## config.mk

```make
export PLATFORM = asap7
export DESIGN_NAME = control_unit
export DESIGN_NICKNAME = d
export VERILOG_FILES = /design/src/rtl/control_unit.sv
export SDC_FILE = /design/constraint.sdc
export NUM_CORES = 1
export LEC_CHECK = 0
export BUFFER_PORTS_ARGS = -buffer_cell BUFx2_ASAP7_75t_R
export CAP_MARGIN = 25
export CORE_MARGIN = 1.5
export CORE_UTILIZATION = 52
export CORNER = TC
export CTS_BUF_LIST = BUFx2_ASAP7_75t_R BUFx4_ASAP7_75t_R BUFx8_ASAP7_75t_R
export CTS_CLUSTER_DIAMETER = 30
export DETAILED_ROUTE_END_ITERATION = 8
export PLACE_DENSITY = 0.95
export SYNTH_ARGS = -nofsm -noshare
export SYNTH_HDL_FRONTEND = slang
export SYNTH_SLANG_ARGS = --single-unit
```

## constraint.sdc

```tcl
# times in ps, capacitances in fF
create_clock -name clock -period 700 [get_ports clock]
set_input_delay 105 -clock clock [delete_from_list [all_inputs] [get_ports clock]]
set_output_delay 105 -clock clock [all_outputs]
set_load 10 [all_outputs]
```

## src/rtl/control_unit.sv

```systemverilog
// control_unit: hardwired fetch/execute sequencer for the Phase 3 RISC CPU.
// States RESET, T0-T7 and HALT. Every output is decoded from the state
// register and the registered opcode. The only input that reaches an output
// combinationally is CON, and only in T6 of brx.
// Optional feature macro: CU_MEM_WAIT_EN adds a mem_ready handshake. T1, T6
// of ld and T7 of st then hold until mem_ready is sampled high.
module control_unit #(
  parameter int OPW = 5
) (
  input  logic        clock,
  input  logic        clear,
  input  logic [31:0] IR,
  input  logic        CON,
`ifdef CU_MEM_WAIT_EN
  input  logic        mem_ready,
`endif
  output logic        PCout,
  output logic        IncPC,
  output logic        PCin,
  output logic        MARin,
  output logic        MDRin,
  output logic        MDRout,
  output logic        memRead,
  output logic        ramEnable,
  output logic        IRin,
  output logic        Yin,
  output logic        Zin,
  output logic        Zhighout,
  output logic        Zlowout,
  output logic        HIin,
  output logic        HIout,
  output logic        LOin,
  output logic        LOout,
  output logic        Gra,
  output logic        Grb,
  output logic        Grc,
  output logic        Rin,
  output logic        Rout,
  output logic        BAout,
  output logic        R15in,
  output logic        Cout,
  output logic        CONin,
  output logic        InPort_Out,
  output logic        OutPort_In,
  output logic        ADD,
  output logic [4:0]  alu_op,
  output logic        run,
  output logic        illegal
);

  typedef enum logic [3:0] {
    S_RESET, S_T0, S_T1, S_T2, S_T3, S_T4, S_T5, S_T6, S_T7, S_HALT
  } state_t;

  typedef enum logic [4:0] {
    C_LD, C_LDI, C_ST, C_ALU, C_IMM, C_MULDIV, C_NEGNOT, C_BRX, C_JR,
    C_JAL, C_IN, C_OUT, C_MFHI, C_MFLO, C_NOP, C_HALT, C_ILL
  } op_class_t;

  // ALU code used for address and branch-offset additions
  localparam logic [4:0] ALU_ADD = 5'd3;

  state_t          state_q, state_d;
  logic [OPW-1:0]  opcode_q, opcode_d;
  op_class_t       op_class;
  logic [2:0]      last_t;
  logic [31:0]     op_w;
  logic            mem_ok;
  logic            exec;
  logic            ir_unused;

  // Only the opcode field of IR is consumed here.
  assign ir_unused = ^IR[31-OPW:0];

`ifdef CU_MEM_WAIT_EN
  assign mem_ok = mem_ready;
`else
  assign mem_ok = 1'b1;
`endif

  assign op_w = 32'(opcode_q);
  assign exec = (state_q == S_T3) || (state_q == S_T4) || (state_q == S_T5) ||
                (state_q == S_T6) || (state_q == S_T7);

  // Classify the registered opcode and find the final T-step of its sequence
  always_comb begin
    op_class = C_ILL;
    if (op_w == 32'd0)                         op_class = C_LD;
    else if (op_w == 32'd1)                    op_class = C_LDI;
    else if (op_w == 32'd2)                    op_class = C_ST;
    else if (op_w >= 32'd3 && op_w <= 32'd11)  op_class = C_ALU;
    else if (op_w >= 32'd12 && op_w <= 32'd14) op_class = C_IMM;
    else if (op_w == 32'd15 || op_w == 32'd16) op_class = C_MULDIV;
    else if (op_w == 32'd17 || op_w == 32'd18) op_class = C_NEGNOT;
    else if (op_w == 32'd19)                   op_class = C_BRX;
    else if (op_w == 32'd20)                   op_class = C_JR;
    else if (op_w == 32'd21)                   op_class = C_JAL;
    else if (op_w == 32'd22)                   op_class = C_IN;
    else if (op_w == 32'd23)                   op_class = C_OUT;
    else if (op_w == 32'd24)                   op_class = C_MFHI;
    else if (op_w == 32'd25)                   op_class = C_MFLO;
    else if (op_w == 32'd26)                   op_class = C_NOP;
    else if (op_w == 32'd27)                   op_class = C_HALT;

    last_t = 3'd3;
    case (op_class)
      C_LD, C_ST:                 last_t = 3'd7;
      C_LDI, C_ALU, C_IMM:        last_t = 3'd5;
      C_MULDIV, C_BRX:            last_t = 3'd6;
      C_NEGNOT, C_JAL:            last_t = 3'd4;
      default:                    last_t = 3'd3;
    endcase
  end

  // State and opcode registers; clear wins over everything
  always_ff @(posedge clock) begin
    if (clear) begin
      state_q  <= S_RESET;
      opcode_q <= '0;
    end else begin
      state_q  <= state_d;
      opcode_q <= opcode_d;
    end
  end

  // Next-state sequencing, opcode capture on the T2->T3 edge
  always_comb begin
    state_d  = state_q;
    opcode_d = opcode_q;
    case (state_q)
      S_RESET: state_d = S_T0;
      S_T0:    state_d = S_T1;
      S_T1:    if (mem_ok) state_d = S_T2;
      S_T2: begin
        state_d  = S_T3;
        opcode_d = IR[31 -: OPW];
      end
      S_T3: begin
        if (op_class == C_HALT)   state_d = S_HALT;
        else if (last_t == 3'd3)  state_d = S_T0;
        else                      state_d = S_T4;
      end
      S_T4:    state_d = (last_t == 3'd4) ? S_T0 : S_T5;
      S_T5:    state_d = (last_t == 3'd5) ? S_T0 : S_T6;
      S_T6: begin
        if (op_class == C_LD && !mem_ok) state_d = S_T6;
        else                              state_d = (last_t == 3'd6) ? S_T0 : S_T7;
      end
      S_T7: begin
        if (op_class == C_ST && !mem_ok) state_d = S_T7;
        else                              state_d = S_T0;
      end
      S_HALT:  state_d = S_HALT;
      default: state_d = S_RESET;
    endcase
  end

  // Moore output decode from state and opcode class
  always_comb begin
    PCout = 1'b0; IncPC = 1'b0; PCin = 1'b0; MARin = 1'b0; MDRin = 1'b0;
    MDRout = 1'b0; memRead = 1'b0; ramEnable = 1'b0; IRin = 1'b0; Yin = 1'b0;
    Zin = 1'b0; Zhighout = 1'b0; Zlowout = 1'b0; HIin = 1'b0; HIout = 1'b0;
    LOin = 1'b0; LOout = 1'b0; Gra = 1'b0; Grb = 1'b0; Grc = 1'b0; Rin = 1'b0;
    Rout = 1'b0; BAout = 1'b0; R15in = 1'b0; Cout = 1'b0; CONin = 1'b0;
    InPort_Out = 1'b0; OutPort_In = 1'b0; ADD = 1'b0; alu_op = 5'd0;
    illegal = 1'b0;
    run = (state_q != S_RESET) && (state_q != S_HALT);

    case (state_q)
      S_T0:    begin PCout = 1'b1; MARin = 1'b1; IncPC = 1'b1; end
      S_T1:    begin memRead = 1'b1; MDRin = 1'b1; end
      S_T2:    begin MDRout = 1'b1; IRin = 1'b1; end
      default: ;
    endcase

    if (exec) begin
      case (op_class)
        C_LD, C_LDI, C_ST: begin
          case (state_q)
            S_T3: begin Grb = 1'b1; BAout = 1'b1; Yin = 1'b1; end
            S_T4: begin Cout = 1'b1; ADD = 1'b1; alu_op = ALU_ADD; Zin = 1'b1; end
            S_T5: begin
              Zlowout = 1'b1;
              if (op_class == C_LDI) begin Gra = 1'b1; Rin = 1'b1; end
              else                   MARin = 1'b1;
            end
            S_T6: begin
              MDRin = 1'b1;
              if (op_class == C_ST) begin Gra = 1'b1; Rout = 1'b1; end
              else                  memRead = 1'b1;
            end
            S_T7: begin
              if (op_class == C_ST) ramEnable = 1'b1;
              else begin MDRout = 1'b1; Gra = 1'b1; Rin = 1'b1; end
            end
            default: ;
          endcase
        end
        C_ALU, C_IMM: begin
          case (state_q)
            S_T3: begin Grb = 1'b1; Rout = 1'b1; Yin = 1'b1; end
            S_T4: begin
              if (op_class == C_IMM) Cout = 1'b1;
              else begin Grc = 1'b1; Rout = 1'b1; end
              alu_op = 5'(opcode_q);
              Zin    = 1'b1;
            end
            S_T5: begin Zlowout = 1'b1; Gra = 1'b1; Rin = 1'b1; end
            default: ;
          endcase
        end
        C_MULDIV: begin
          case (state_q)
            S_T3: begin Gra = 1'b1; Rout = 1'b1; Yin = 1'b1; end
            S_T4: begin Grb = 1'b1; Rout = 1'b1; alu_op = 5'(opcode_q); Zin = 1'b1; end
            S_T5: begin Zlowout = 1'b1; LOin = 1'b1; end
            S_T6: begin Zhighout = 1'b1; HIin = 1'b1; end
            default: ;
          endcase
        end
        C_NEGNOT: begin
          case (state_q)
            S_T3: begin Grb = 1'b1; Rout = 1'b1; alu_op = 5'(opcode_q); Zin = 1'b1; end
            S_T4: begin Zlowout = 1'b1; Gra = 1'b1; Rin = 1'b1; end
            default: ;
          endcase
        end
        C_BRX: begin
          case (state_q)
            S_T3: begin Gra = 1'b1; Rout = 1'b1; CONin = 1'b1; end
            S_T4: begin PCout = 1'b1; Yin = 1'b1; end
            S_T5: begin Cout = 1'b1; ADD = 1'b1; alu_op = ALU_ADD; Zin = 1'b1; end
            // Branch taken only when the latched condition holds
            S_T6: begin Zlowout = CON; PCin = CON; end
            default: ;
          endcase
        end
        C_JR: if (state_q == S_T3) begin Gra = 1'b1; Rout = 1'b1; PCin = 1'b1; end
        C_JAL: begin
          case (state_q)
            S_T3: begin PCout = 1'b1; R15in = 1'b1; end
            S_T4: begin Gra = 1'b1; Rout = 1'b1; PCin = 1'b1; end
            default: ;
          endcase
        end
        C_IN:   if (state_q == S_T3) begin InPort_Out = 1'b1; Gra = 1'b1; Rin = 1'b1; end
        C_OUT:  if (state_q == S_T3) begin Gra = 1'b1; Rout = 1'b1; OutPort_In = 1'b1; end
        C_MFHI: if (state_q == S_T3) begin HIout = 1'b1; Gra = 1'b1; Rin = 1'b1; end
        C_MFLO: if (state_q == S_T3) begin LOout = 1'b1; Gra = 1'b1; Rin = 1'b1; end
        C_ILL:  if (state_q == S_T3) illegal = 1'b1;
        default: ;
      endcase
    end
  end

endmodule
```

==> flow_metrics.py, run 1 <==
metrics = {
    "power": {
        "max-vdd-ir-drop_v": 0.00182,
        "cellPowerDensity_nw_per_um2": 2930,
        "power_report.internal_total_w": 0.0000343,
        "p_seq_share_pct": 34.3,
        "netSwitchingPower_w": 0.0000280,
        "switching_share_pct": 45.0,
        "clk_pwr_share_pct": 17.5,
        "comb_power_share_pct": 48.2,
        "static-leakage-power_nw": 22.4,
    },
    "final_layout": {
        "final_nets": 241,
        "area_delta_synth_final_pct": 20.0,
        "final_cells": 247,
        "ratio_of_cells_with_drive_above_1_in_the_final_layout_pct": 50.2,
        "post-route-cell-area_sq_um": 21.3,
        "antenna_cells": 0,
    },
    "global_route": {
        "global_route.usage.m4_pct": 1.74,
        "grt_start_max_net_pins": 17,
        "grt_pass1_wl_um": 717,
        "global_route.usage.m2_pct": 17.1,
        "vias_in_the_first_global_route": 1529,
        "track_usage_pct": 6.90,
        "grt-busiest-layer": "M2",
        "gr-total-overflow": 0,
        "grtUsagem3_pct": 12.6,
    },
    "yosys": {
        "postSynthAreaPerCell_sq_um": 0.104,
        "synth_xor_xnor_area_share_pct": 1.81,
        "instance_count_of_the_mapped_netlist": 170,
        "synth_largest_type_area_fraction_pct": 14.8,
        "async_sr_flop_fraction_pct": 0,
        "mappedNetlistArea_sq_um": 17.7,
        "synth_area_leaders": "DFFHQNx1 (15%), AND2x2 (8.9%), AND3x1 (8.4%)",
        "ys_types": 31,
        "postSynth.topFlopCell": "DFFHQNx1",
        "synth_fp_nets": 205,
        "synth_seq_area_share_pct": 14.8,
        "synth-simple-area-share_pct": 39.1,
        "yosys_warnings": 1,
        "main_combinational_cell_family_by_area_after_synthesis": "simple AND/OR/NAND/NOR gates",
        "synth_seq_cells": 9,
        "synth_largest_area_cell": "DFFHQNx1",
        "yosys.area_share.adder_pct": 0.740,
        "synth-compound-area-share_pct": 33.1,
    },
    "sta": {
        "fin_skew_ps": 2.70,
        "finalHoldViolations": 0,
        "final.setup.tns_ps": 0,
        "worst_slew_pin_slew_ps": 126,
        "rsz0062_at_grt": "no",
        "timing.slew.headroom_pct": 60.6,
        "min_period_over_period_pct": 69.0,
        "report.final.setup_viol": 0,
        "finalWorstPathRequiredPeriod_ps": 483,
        "fmaxAchievable_mhz": 2070,
        "final_max_slew_viols": 0,
        "final.hold.worst_slack_ps": 97.0,
    },
    "detailed_routing": {
        "drcViolationCount": 0,
        "first_iter_violations": 85,
        "wirelength_um": 447,
        "m4WireLength_um": 63,
        "drt_first_pass_iters": 3,
        "ant_nets": 0,
        "wl_m3_um": 197,
        "detail_route.wirelength.m2_um": 175,
        "routed-via-count": 1731,
        "post_drt_via_cell_ratio": 7.01,
        "detail_route.wl_per_cell_um": 1.81,
    },
    "flow_run": {
        "drv.max_cap_violation_count": 0,
    },
    "setup_path": {
        "crit_path_dat_ps": 378,
        "crit_path_start_kind": "register",
        "critical_path_required_ps": 595,
        "worstSetupPathType": "reg -> out",
        "worstPathMaxFanout": 14,
        "endpoint_kind": "output port",
    },
    "cts": {
        "h-tree-depth": 1,
        "tritoncts": "built",
        "hold_fix_buffer_count_after_cts": 0,
        "clk-insertion-delay-late_ps": 39,
        "clk_root_buffer_cell": "BUFx2",
        "ctsLongestPathBuffers": 2,
        "clkTransAtPathRegs_ps": 18,
        "post-cts-setup-buffer-count": 0,
        "numCtsBuffers": 3,
        "cts_repair_resize_count": 0,
        "cts.sink_count": 9,
    },
    "place": {
        "hpwlAfterDp_um": 361,
        "place_congestion": 0.502,
        "dpl-instance-area_sq_um": 21.0,
        "dp.cells": 243,
        "io_buffer_count": 43,
    },
    "die": {
        "row_count": 21,
        "coreArea_sq_um": 32.8,
        "io_pins": 71,
        "initial_utilization_pct": 54.2,
        "die_y_um": 8.84,
        "die-width_um": 8.84,
        "floorplan.die_area_sq_um": 78.2,
    },
    "worst_hold_path": {
        "holdCritPathClass": "in -> reg",
    },
    "status": {
        "run_status": "finished clean",
    },
}
final timing paths:
path | to | depth (start not counted) | start | slack (ps)
max | Rout | 5 | opcode_q[0] | 217
min | opcode_q[0] | 2 | IR[27] | 97
max reg2reg | state_q[0] | 5 | opcode_q[1] | 400
min reg2reg | state_q[1] | 2 | state_q[2] | 102
layout by cell type, fill, tap and decap left out, drive strengths merged, types with 2 or more instances in the layout:
cell and count:
BUF 47, AND2 18, AND3 17, AO21 17, INV 16, OR2 10, NAND2 9, NOR2 9
OA211 9, DFFHQN 9, OA21 7, AND4 6, OR3 4, OAI21 4, AO221 4, AO32 4
OR4 2, AOI21 2, AOI22 2, AO33 2, OR5 2
metal layers:
| layer | part of all wire (%) | up-vias |
|---|---|---|
| M1 | - | 685 |
| M5 | 2.5 | 0 |
| M3 | 44 | 167 |
| M7 | 0 | - |
| M6 | 0 | 0 |
| M2 | 39 | 865 |
| M4 | 14 | 14 |
power groups by stage:
stage,clock network (W),registers (W),logic (W)
detailed placement,0,0.0000218,0.0000299
global placement,0,0.0000218,0.0000297
floorplan,0,0.0000187,0.0000295
CTS,0.0000111,0.0000213,0.0000300
global route,0.0000116,0.0000215,0.0000310
finish,0.0000109,0.0000214,0.0000300
metrics by stage:
step / total power [W] / setup slack [ps] / util, %
6_report: 0.0000623 / 217 / 65.0
5_1_grt: 0.0000641 / 207 / 65.0
4_1_cts: 0.0000623 / 222 / 65.0
3_5_place_dp: 0.0000517 / 269 / 64.1
3_3_place_gp: 0.0000514 / 268 / 64.1
2_1_floorplan: 0.0000482 / 314 / -
state kept, by name, summed over array words and instances, names as in the netlist:
register / count
opcode_q: 5
state_q: 4
synth_stat cells (2+ instances only):
| master | n |
|---|---|
| BUFx6f | 2 |
| AO221x1 | 4 |
| AOI21x1 | 2 |
| INVx2 | 3 |
| OR2x2 | 10 |
| INVx1 | 13 |
| BUFx2 | 4 |
| DFFHQNx1 | 9 |
| AOI22x1 | 2 |
| BUFx3 | 6 |
| OR4x1 | 2 |
| OA21x2 | 7 |
| OR3x1 | 4 |
| AND4x1 | 5 |
| OAI21x1 | 4 |
| AO33x2 | 2 |
| AO21x1 | 17 |
| AND2x2 | 18 |
| AO32x1 | 4 |
| AND3x1 | 17 |
| NAND2x1 | 9 |
| OA211x2 | 9 |
| NOR2x1 | 9 |
cells by family after synthesis:
| group | after synthesis |
|---|---|
| simple gates | 77 |
| flops | 9 |
| buf+inv | 28 |
| compound gates | 53 |
| xor+xnor | 2 |
| fa+ha+maj | 1 |
final cells by class:
| class | count | area [sq um] |
|---|---|---|
| multi-input combinational | 133 | 13.3 |
| fill | 188 | 11.5 |
| timing repair buffer | 43 | 3.13 |
| sequential | 9 | 2.62 |
| tap | 42 | 1.22 |
| inverter | 16 | 0.744 |
| clock buffer | 4 | 0.292 |
critical path: stages, from the launching register on:
cell      delay (ps)
DFFHQNx1         102
INVx1             60
AND2x2            40
AO33x2            40
OR5x2             55
BUFx2             38
(Power assumes the default switching activity.)
==> inputs of run 2 (changes only) <==
--- a/config.mk
+++ b/config.mk
@@ -8,12 +8,12 @@
 export BUFFER_PORTS_ARGS = -buffer_cell BUFx2_ASAP7_75t_R
 export CAP_MARGIN = 25
 export CORE_MARGIN = 1.5
-export CORE_UTILIZATION = 52
+export CORE_UTILIZATION = 44
 export CORNER = TC
 export CTS_BUF_LIST = BUFx2_ASAP7_75t_R BUFx4_ASAP7_75t_R BUFx8_ASAP7_75t_R
 export CTS_CLUSTER_DIAMETER = 30
 export DETAILED_ROUTE_END_ITERATION = 8
-export PLACE_DENSITY = 0.95
+export PLACE_DENSITY = 0.91
 export SYNTH_ARGS = -nofsm -noshare
 export SYNTH_HDL_FRONTEND = slang
 export SYNTH_SLANG_ARGS = --single-unit
==> constraint.sdc (replaced) <==
# times in ps, capacitances in fF
create_clock -name clock -period 420 [get_ports clock]
set_input_delay 63 -clock clock [delete_from_list [all_inputs] [get_ports clock]]
set_output_delay 63 -clock clock [all_outputs]
set_load 10 [all_outputs]
==> run 2 against run 1 <==
  * Non-clock buffer count is 8 higher
  * Sequential power up 53%
  * Combinational power grew 84%
  * Critical path type unchanged
  * Register-to-register slack lost 270 ps
  * Critical endpoint unchanged
==> flow_metrics.py, run 2 (synthesis results as in run 1) <==
metrics = {
    "sta": {
        "timing.slew.headroom_pct": 67.6,
        "finalHoldViolations": 0,
        "rsz0062_at_grt": "no",
        "setup_slack_of_the_critical_path_after_layout_ps": 10.9,
        "final.setup.tns_ps": 0,
        "finalWorstPathRequiredPeriod_ps": 409,
        "final_max_slew_viols": 0,
        "fmaxAchievable_mhz": 2440,
        "fin_skew_ps": 2.02,
        "report.final.setup_viol": 0,
        "worst_slew_pin_slew_ps": 104,
        "min_period_over_period_pct": 97.4,
    },
    "detailed_routing": {
        "wl_m3_um": 206,
        "first_iter_violations": 75,
        "post_drt_via_cell_ratio": 6.95,
        "routed-via-count": 1799,
        "drcViolationCount": 0,
        "ant_nets": 0,
        "detail_route.wirelength.m2_um": 189,
        "wirelength_um": 468,
        "m4WireLength_um": 62,
        "detail_route.wl_per_cell_um": 1.81,
        "drt_first_pass_iters": 4,
    },
    "final_layout": {
        "antenna_cells": 0,
        "post-route-cell-area_sq_um": 22.1,
        "final_cell_mix": "BUFx2 (47), AND2x2 (18), AND3x1 (17), AO21x1 (17), INVx1 (13)",
        "reg.largest.list": "opcode_q: 5 flops, state_q: 4 flops",
        "largest-register": "opcode_q",
        "flip_flop_count_of_the_largest_register_after_layout": 5,
        "number_of_filler_instances_in_the_final_layout": 236,
        "area_delta_synth_final_pct": 24.6,
        "most_frequent_standard_cell_in_the_layout_excluding_fill_and_tap_cells": "BUFx2",
        "final_nets": 249,
        "seq_area_sq_um": 2.62,
        "total_area_of_multi_input_combinational_cells_sq_um": 13.3,
        "ratio_of_cells_with_drive_above_1_in_the_final_layout_pct": 52.1,
        "fin_util_pct": 56.3,
    },
    "setup_path": {
        "worstSetupPathType": "reg -> out",
        "crit_path_dat_ps": 346,
        "max_stage_delay_ps": 92,
        "crit_path_start_kind": "register",
        "critPathSlowestCell": "DFFHQNx1",
        "worstPathMaxFanout": 13,
        "critical_path_required_ps": 357,
        "crit_chain": "OR2x2 > AO21x1 > OA211x2 > OA21x2 > OR5x2 > BUFx2",
        "endpoint_kind": "output port",
    },
    "worst_hold_path": {
        "holdCritPathClass": "in -> reg",
    },
    "place": {
        "dpl-instance-area_sq_um": 21.8,
        "detailedPlace.worstSlack_ps": 57.7,
        "place_congestion": 0.506,
        "hpwlAfterDp_um": 381,
        "io_buffer_count": 43,
    },
    "cts": {
        "clk-insertion-delay-late_ps": 38,
        "post-cts-setup-buffer-count": 0,
        "clk_root_buffer_cell": "BUFx2",
        "numCtsBuffers": 3,
        "clkTransAtPathRegs_ps": 17,
        "cts.sink_count": 9,
        "hold_fix_buffer_count_after_cts": 0,
        "tritoncts": "built",
        "cts_repair_resize_count": 0,
        "ctsLongestPathBuffers": 2,
        "h-tree-depth": 1,
    },
    "global_route": {
        "grt_start_max_net_pins": 15,
        "grt_pass1_wl_um": 766,
        "vias_in_the_first_global_route": 1536,
        "gr-total-overflow": 0,
        "track_usage_pct": 6.53,
    },
    "status": {
        "run_status": "finished clean",
    },
    "power": {
        "cellPowerDensity_nw_per_um2": 4790,
        "max-vdd-ir-drop_v": 0.00131,
        "static-leakage-power_nw": 23.9,
    },
    "flow_run": {
        "drv.max_cap_violation_count": 0,
    },
    "die": {
        "io_pins": 71,
        "floorplan.die_area_sq_um": 87.4,
        "coreArea_sq_um": 39.2,
        "die-width_um": 9.35,
        "die_y_um": 9.35,
        "row_count": 23,
        "initial_utilization_pct": 45.2,
    },
}
[run 2: cell types whose count changed in the layout (fill, tap and decap cells not counted)]
cell,before,now
BUFx3,0,8
[run 2: worst paths after layout]
check	startpoint	end	slack (ps)	cells after the start
min	IR[27]	opcode_q[0]	56	2
max	opcode_q[2]	Rout	11	6
min reg2reg	state_q[3]	state_q[1]	102	3
max reg2reg	opcode_q[0]	state_q[0]	134	6
[run 2: layout make-up]
class / count / area share [%]
multi-input cells: 133 / 60.0
repair buffers: 51 / 17.3
flip-flops and latches: 9 / 11.9
well taps: 46 / 6.07
inverters: 16 / 3.36
clock buffers: 4 / 1.32
[run 2: critical path, delay by kind of cell, from the launching register on]
kind	cells	cell delay (ps)
DFF	1	92
AOI/OAI and AO/OA	3	78
and+or+nand+nor	2	98
buffers and inverters	1	38
[run 2: metal layers]
metal	up-vias	part of all wire [%]	track usage, %
M6	0	0	0
M3	160	44	11.8
M7	-	0	0
M5	0	2.1	1.45
M4	18	13	1.49
M1	701	-	-
M2	920	40	16.8
[run 2: through the flow]
stage	instances	hold slack [ps]	power, W
CTS	259	55.2	0.000106
detailed placement	255	99.0	0.0000885
global route	259	54.0	0.000109
finish	259	55.8	0.000106
floorplan	170	82.4	0.0000803
global placement	255	98.7	0.0000879
[run 2: report_power, final]
part | switching (W) | leakage (nW) | internal (W)
combinational | 0.0000345 | 21.6 | 0.0000206
clock | 0.00000840 | 0.273 | 0.00000961
sequential | 0.00000426 | 2.00 | 0.0000285
==> inputs of run 3 (changes only) <==
--- a/config.mk
+++ b/config.mk
@@ -13,7 +13,7 @@
 export CTS_BUF_LIST = BUFx2_ASAP7_75t_R BUFx4_ASAP7_75t_R BUFx8_ASAP7_75t_R
 export CTS_CLUSTER_DIAMETER = 30
 export DETAILED_ROUTE_END_ITERATION = 8
-export PLACE_DENSITY = 0.91
+export PLACE_DENSITY = 0.8
 export SYNTH_ARGS = -nofsm -noshare
 export SYNTH_HDL_FRONTEND = slang
 export SYNTH_SLANG_ARGS = --single-unit
==> run 3 against run 2 <==
  * Hold slack improved by 0.44 ps
  * Combinational power is 2% higher
  * Fmax rose by 1.2%
  * Global-route usage decreased by 0.36 points
  * Wire length fell by 3.4%
  * Final area decreased by 0.40%
  * Sequential share of layout area about the same
  * Highest routed layer unchanged
==> flow_metrics.py, run 3 (synthesis results as in run 1) <==
metrics = {
    "sta": {
        "finalWorstPathRequiredPeriod_ps": 404,
        "rsz0062_at_grt": "no",
        "fmaxAchievable_mhz": 2470,
        "report.final.setup_viol": 0,
        "final_max_slew_viols": 0,
        "timing.slew.headroom_pct": 68.4,
        "setup_slack_of_the_critical_path_after_layout_ps": 15.8,
        "fin_skew_ps": 2.17,
        "finalHoldViolations": 0,
        "final.setup.tns_ps": 0,
        "min_period_over_period_pct": 96.2,
        "worst_slew_pin_slew_ps": 101,
    },
    "cts": {
        "clk_root_buffer_cell": "BUFx2",
        "ctsLongestPathBuffers": 2,
        "clkTransAtPathRegs_ps": 17,
        "hold_fix_buffer_count_after_cts": 0,
        "h-tree-depth": 1,
        "clk-insertion-delay-late_ps": 38,
        "cts_repair_resize_count": 0,
        "cts.sink_count": 9,
        "numCtsBuffers": 3,
        "post-cts-setup-buffer-count": 0,
        "tritoncts": "built",
    },
    "final_layout": {
        "fin_util_pct": 56.1,
        "number_of_filler_instances_in_the_final_layout": 229,
        "final_cell_mix": "BUFx2 (47), AND2x2 (18), AND3x1 (17), AO21x1 (17), INVx1 (13)",
        "reg.largest.list": "opcode_q: 5 flops, state_q: 4 flops",
        "final_cells": 258,
        "final_nets": 248,
        "area_delta_synth_final_pct": 24.1,
        "most_frequent_standard_cell_in_the_layout_excluding_fill_and_tap_cells": "BUFx2",
        "ratio_of_cells_with_drive_above_1_in_the_final_layout_pct": 51.9,
        "antenna_cells": 0,
        "flip_flop_count_of_the_largest_register_after_layout": 5,
        "largest-register": "opcode_q",
    },
    "place": {
        "io_buffer_count": 43,
        "dp.cells": 254,
        "hpwlAfterDp_um": 371,
        "detailedPlace.worstSlack_ps": 61.1,
        "place_congestion": 0.487,
    },
    "power": {
        "static-leakage-power_nw": 23.6,
        "max-vdd-ir-drop_v": 0.00158,
        "cellPowerDensity_nw_per_um2": 4810,
    },
    "setup_path": {
        "crit_path_dat_ps": 341,
        "max_stage_delay_ps": 90,
        "critPathTopFamily": "simple AND/OR/NAND/NOR gates",
        "r2r_setup_slack_ps": 137,
        "endpoint_kind": "output port",
        "cp-startpoint": "opcode_q[2]",
        "timing.rr.start": "opcode_q[0]",
        "critPathSlowestCell": "DFFHQNx1",
        "r2r-end": "state_q[0]",
        "critical_path_cell_count": 6,
        "crit_path_start_kind": "register",
        "worstPathMaxFanout": 13,
        "worst_r2r_path_depth": 6,
        "cp.buffers_inverters": 1,
        "crit_path_end": "Rout",
        "critical_path_required_ps": 357,
        "crit_chain": "OR2x2 > AO21x1 > OA211x2 > OA21x2 > OR5x2 > BUFx2",
        "worstSetupPathType": "reg -> out",
    },
    "detailed_routing": {
        "ant_nets": 0,
        "first_iter_violations": 47,
        "drcViolationCount": 0,
        "wirelength_um": 452,
        "routed-via-count": 1788,
        "post_drt_via_cell_ratio": 6.93,
        "detail_route.wl_per_cell_um": 1.75,
        "drt_first_pass_iters": 3,
    },
    "die": {
        "coreArea_sq_um": 39.2,
        "row_count": 23,
        "die_y_um": 9.35,
        "io_pins": 71,
        "floorplan.die_area_sq_um": 87.4,
        "initial_utilization_pct": 45.2,
        "die-width_um": 9.35,
    },
    "flow_run": {
        "drv.max_cap_violation_count": 0,
    },
    "global_route": {
        "track_usage_pct": 6.17,
        "gr-total-overflow": 0,
        "grt_pass1_wl_um": 727,
        "grt_start_max_net_pins": 16,
        "vias_in_the_first_global_route": 1548,
    },
    "status": {
        "run_status": "finished clean",
    },
    "worst_hold_path": {
        "holdCritPathClass": "in -> reg",
        "holdCritStartpoint": "IR[27]",
    },
}
[run 3: where the power goes]
group | total [W] | switching [W] | internal [W]
sequential | 0.0000320 | 0.00000350 | 0.0000285
combinational | 0.0000560 | 0.0000352 | 0.0000208
clock | 0.0000179 | 0.00000824 | 0.00000961
[run 3: worst min path at each step]
stage          cells past startpoint           to
2_1_floorplan                      1  opcode_q[0]
3_3_place_gp                       2  opcode_q[4]
3_5_place_dp                       2  opcode_q[4]
4_1_cts                            2  opcode_q[0]
5_1_grt                            2  opcode_q[0]
6_report                           2  opcode_q[0]
[run 3: layout make-up]
cell class | instances | area (sq um) | share of cell area [%]
multi-input combinational | 133 | 13.3 | 60.3
tap | 46 | 1.34 | 6.09
inverter | 16 | 0.744 | 3.38
sequential | 9 | 2.62 | 11.9
timing repair buffer | 50 | 3.75 | 17.0
clock buffer | 4 | 0.292 | 1.32
[run 3: metal layers]
layer | up-vias | routed length [um] | global-route usage, %
M1 | 699 | - | -
M2 | 921 | 181 | 15.1
M3 | 149 | 201 | 11.4
M4 | 19 | 59 | 1.96
M5 | 0 | 10 | 1.45
M6 | 0 | 0 | 0
M7 | - | 0 | 0
[run 3: stage by stage]
step	area (sq um)	hold WS, ps	power, W
global route	22.0	53.2	0.000109
global placement	21.7	95.2	0.0000884
detailed placement	21.7	96.1	0.0000886
floorplan	17.7	82.4	0.0000803
CTS	22.0	55.2	0.000106
finish	22.0	56.2	0.000106
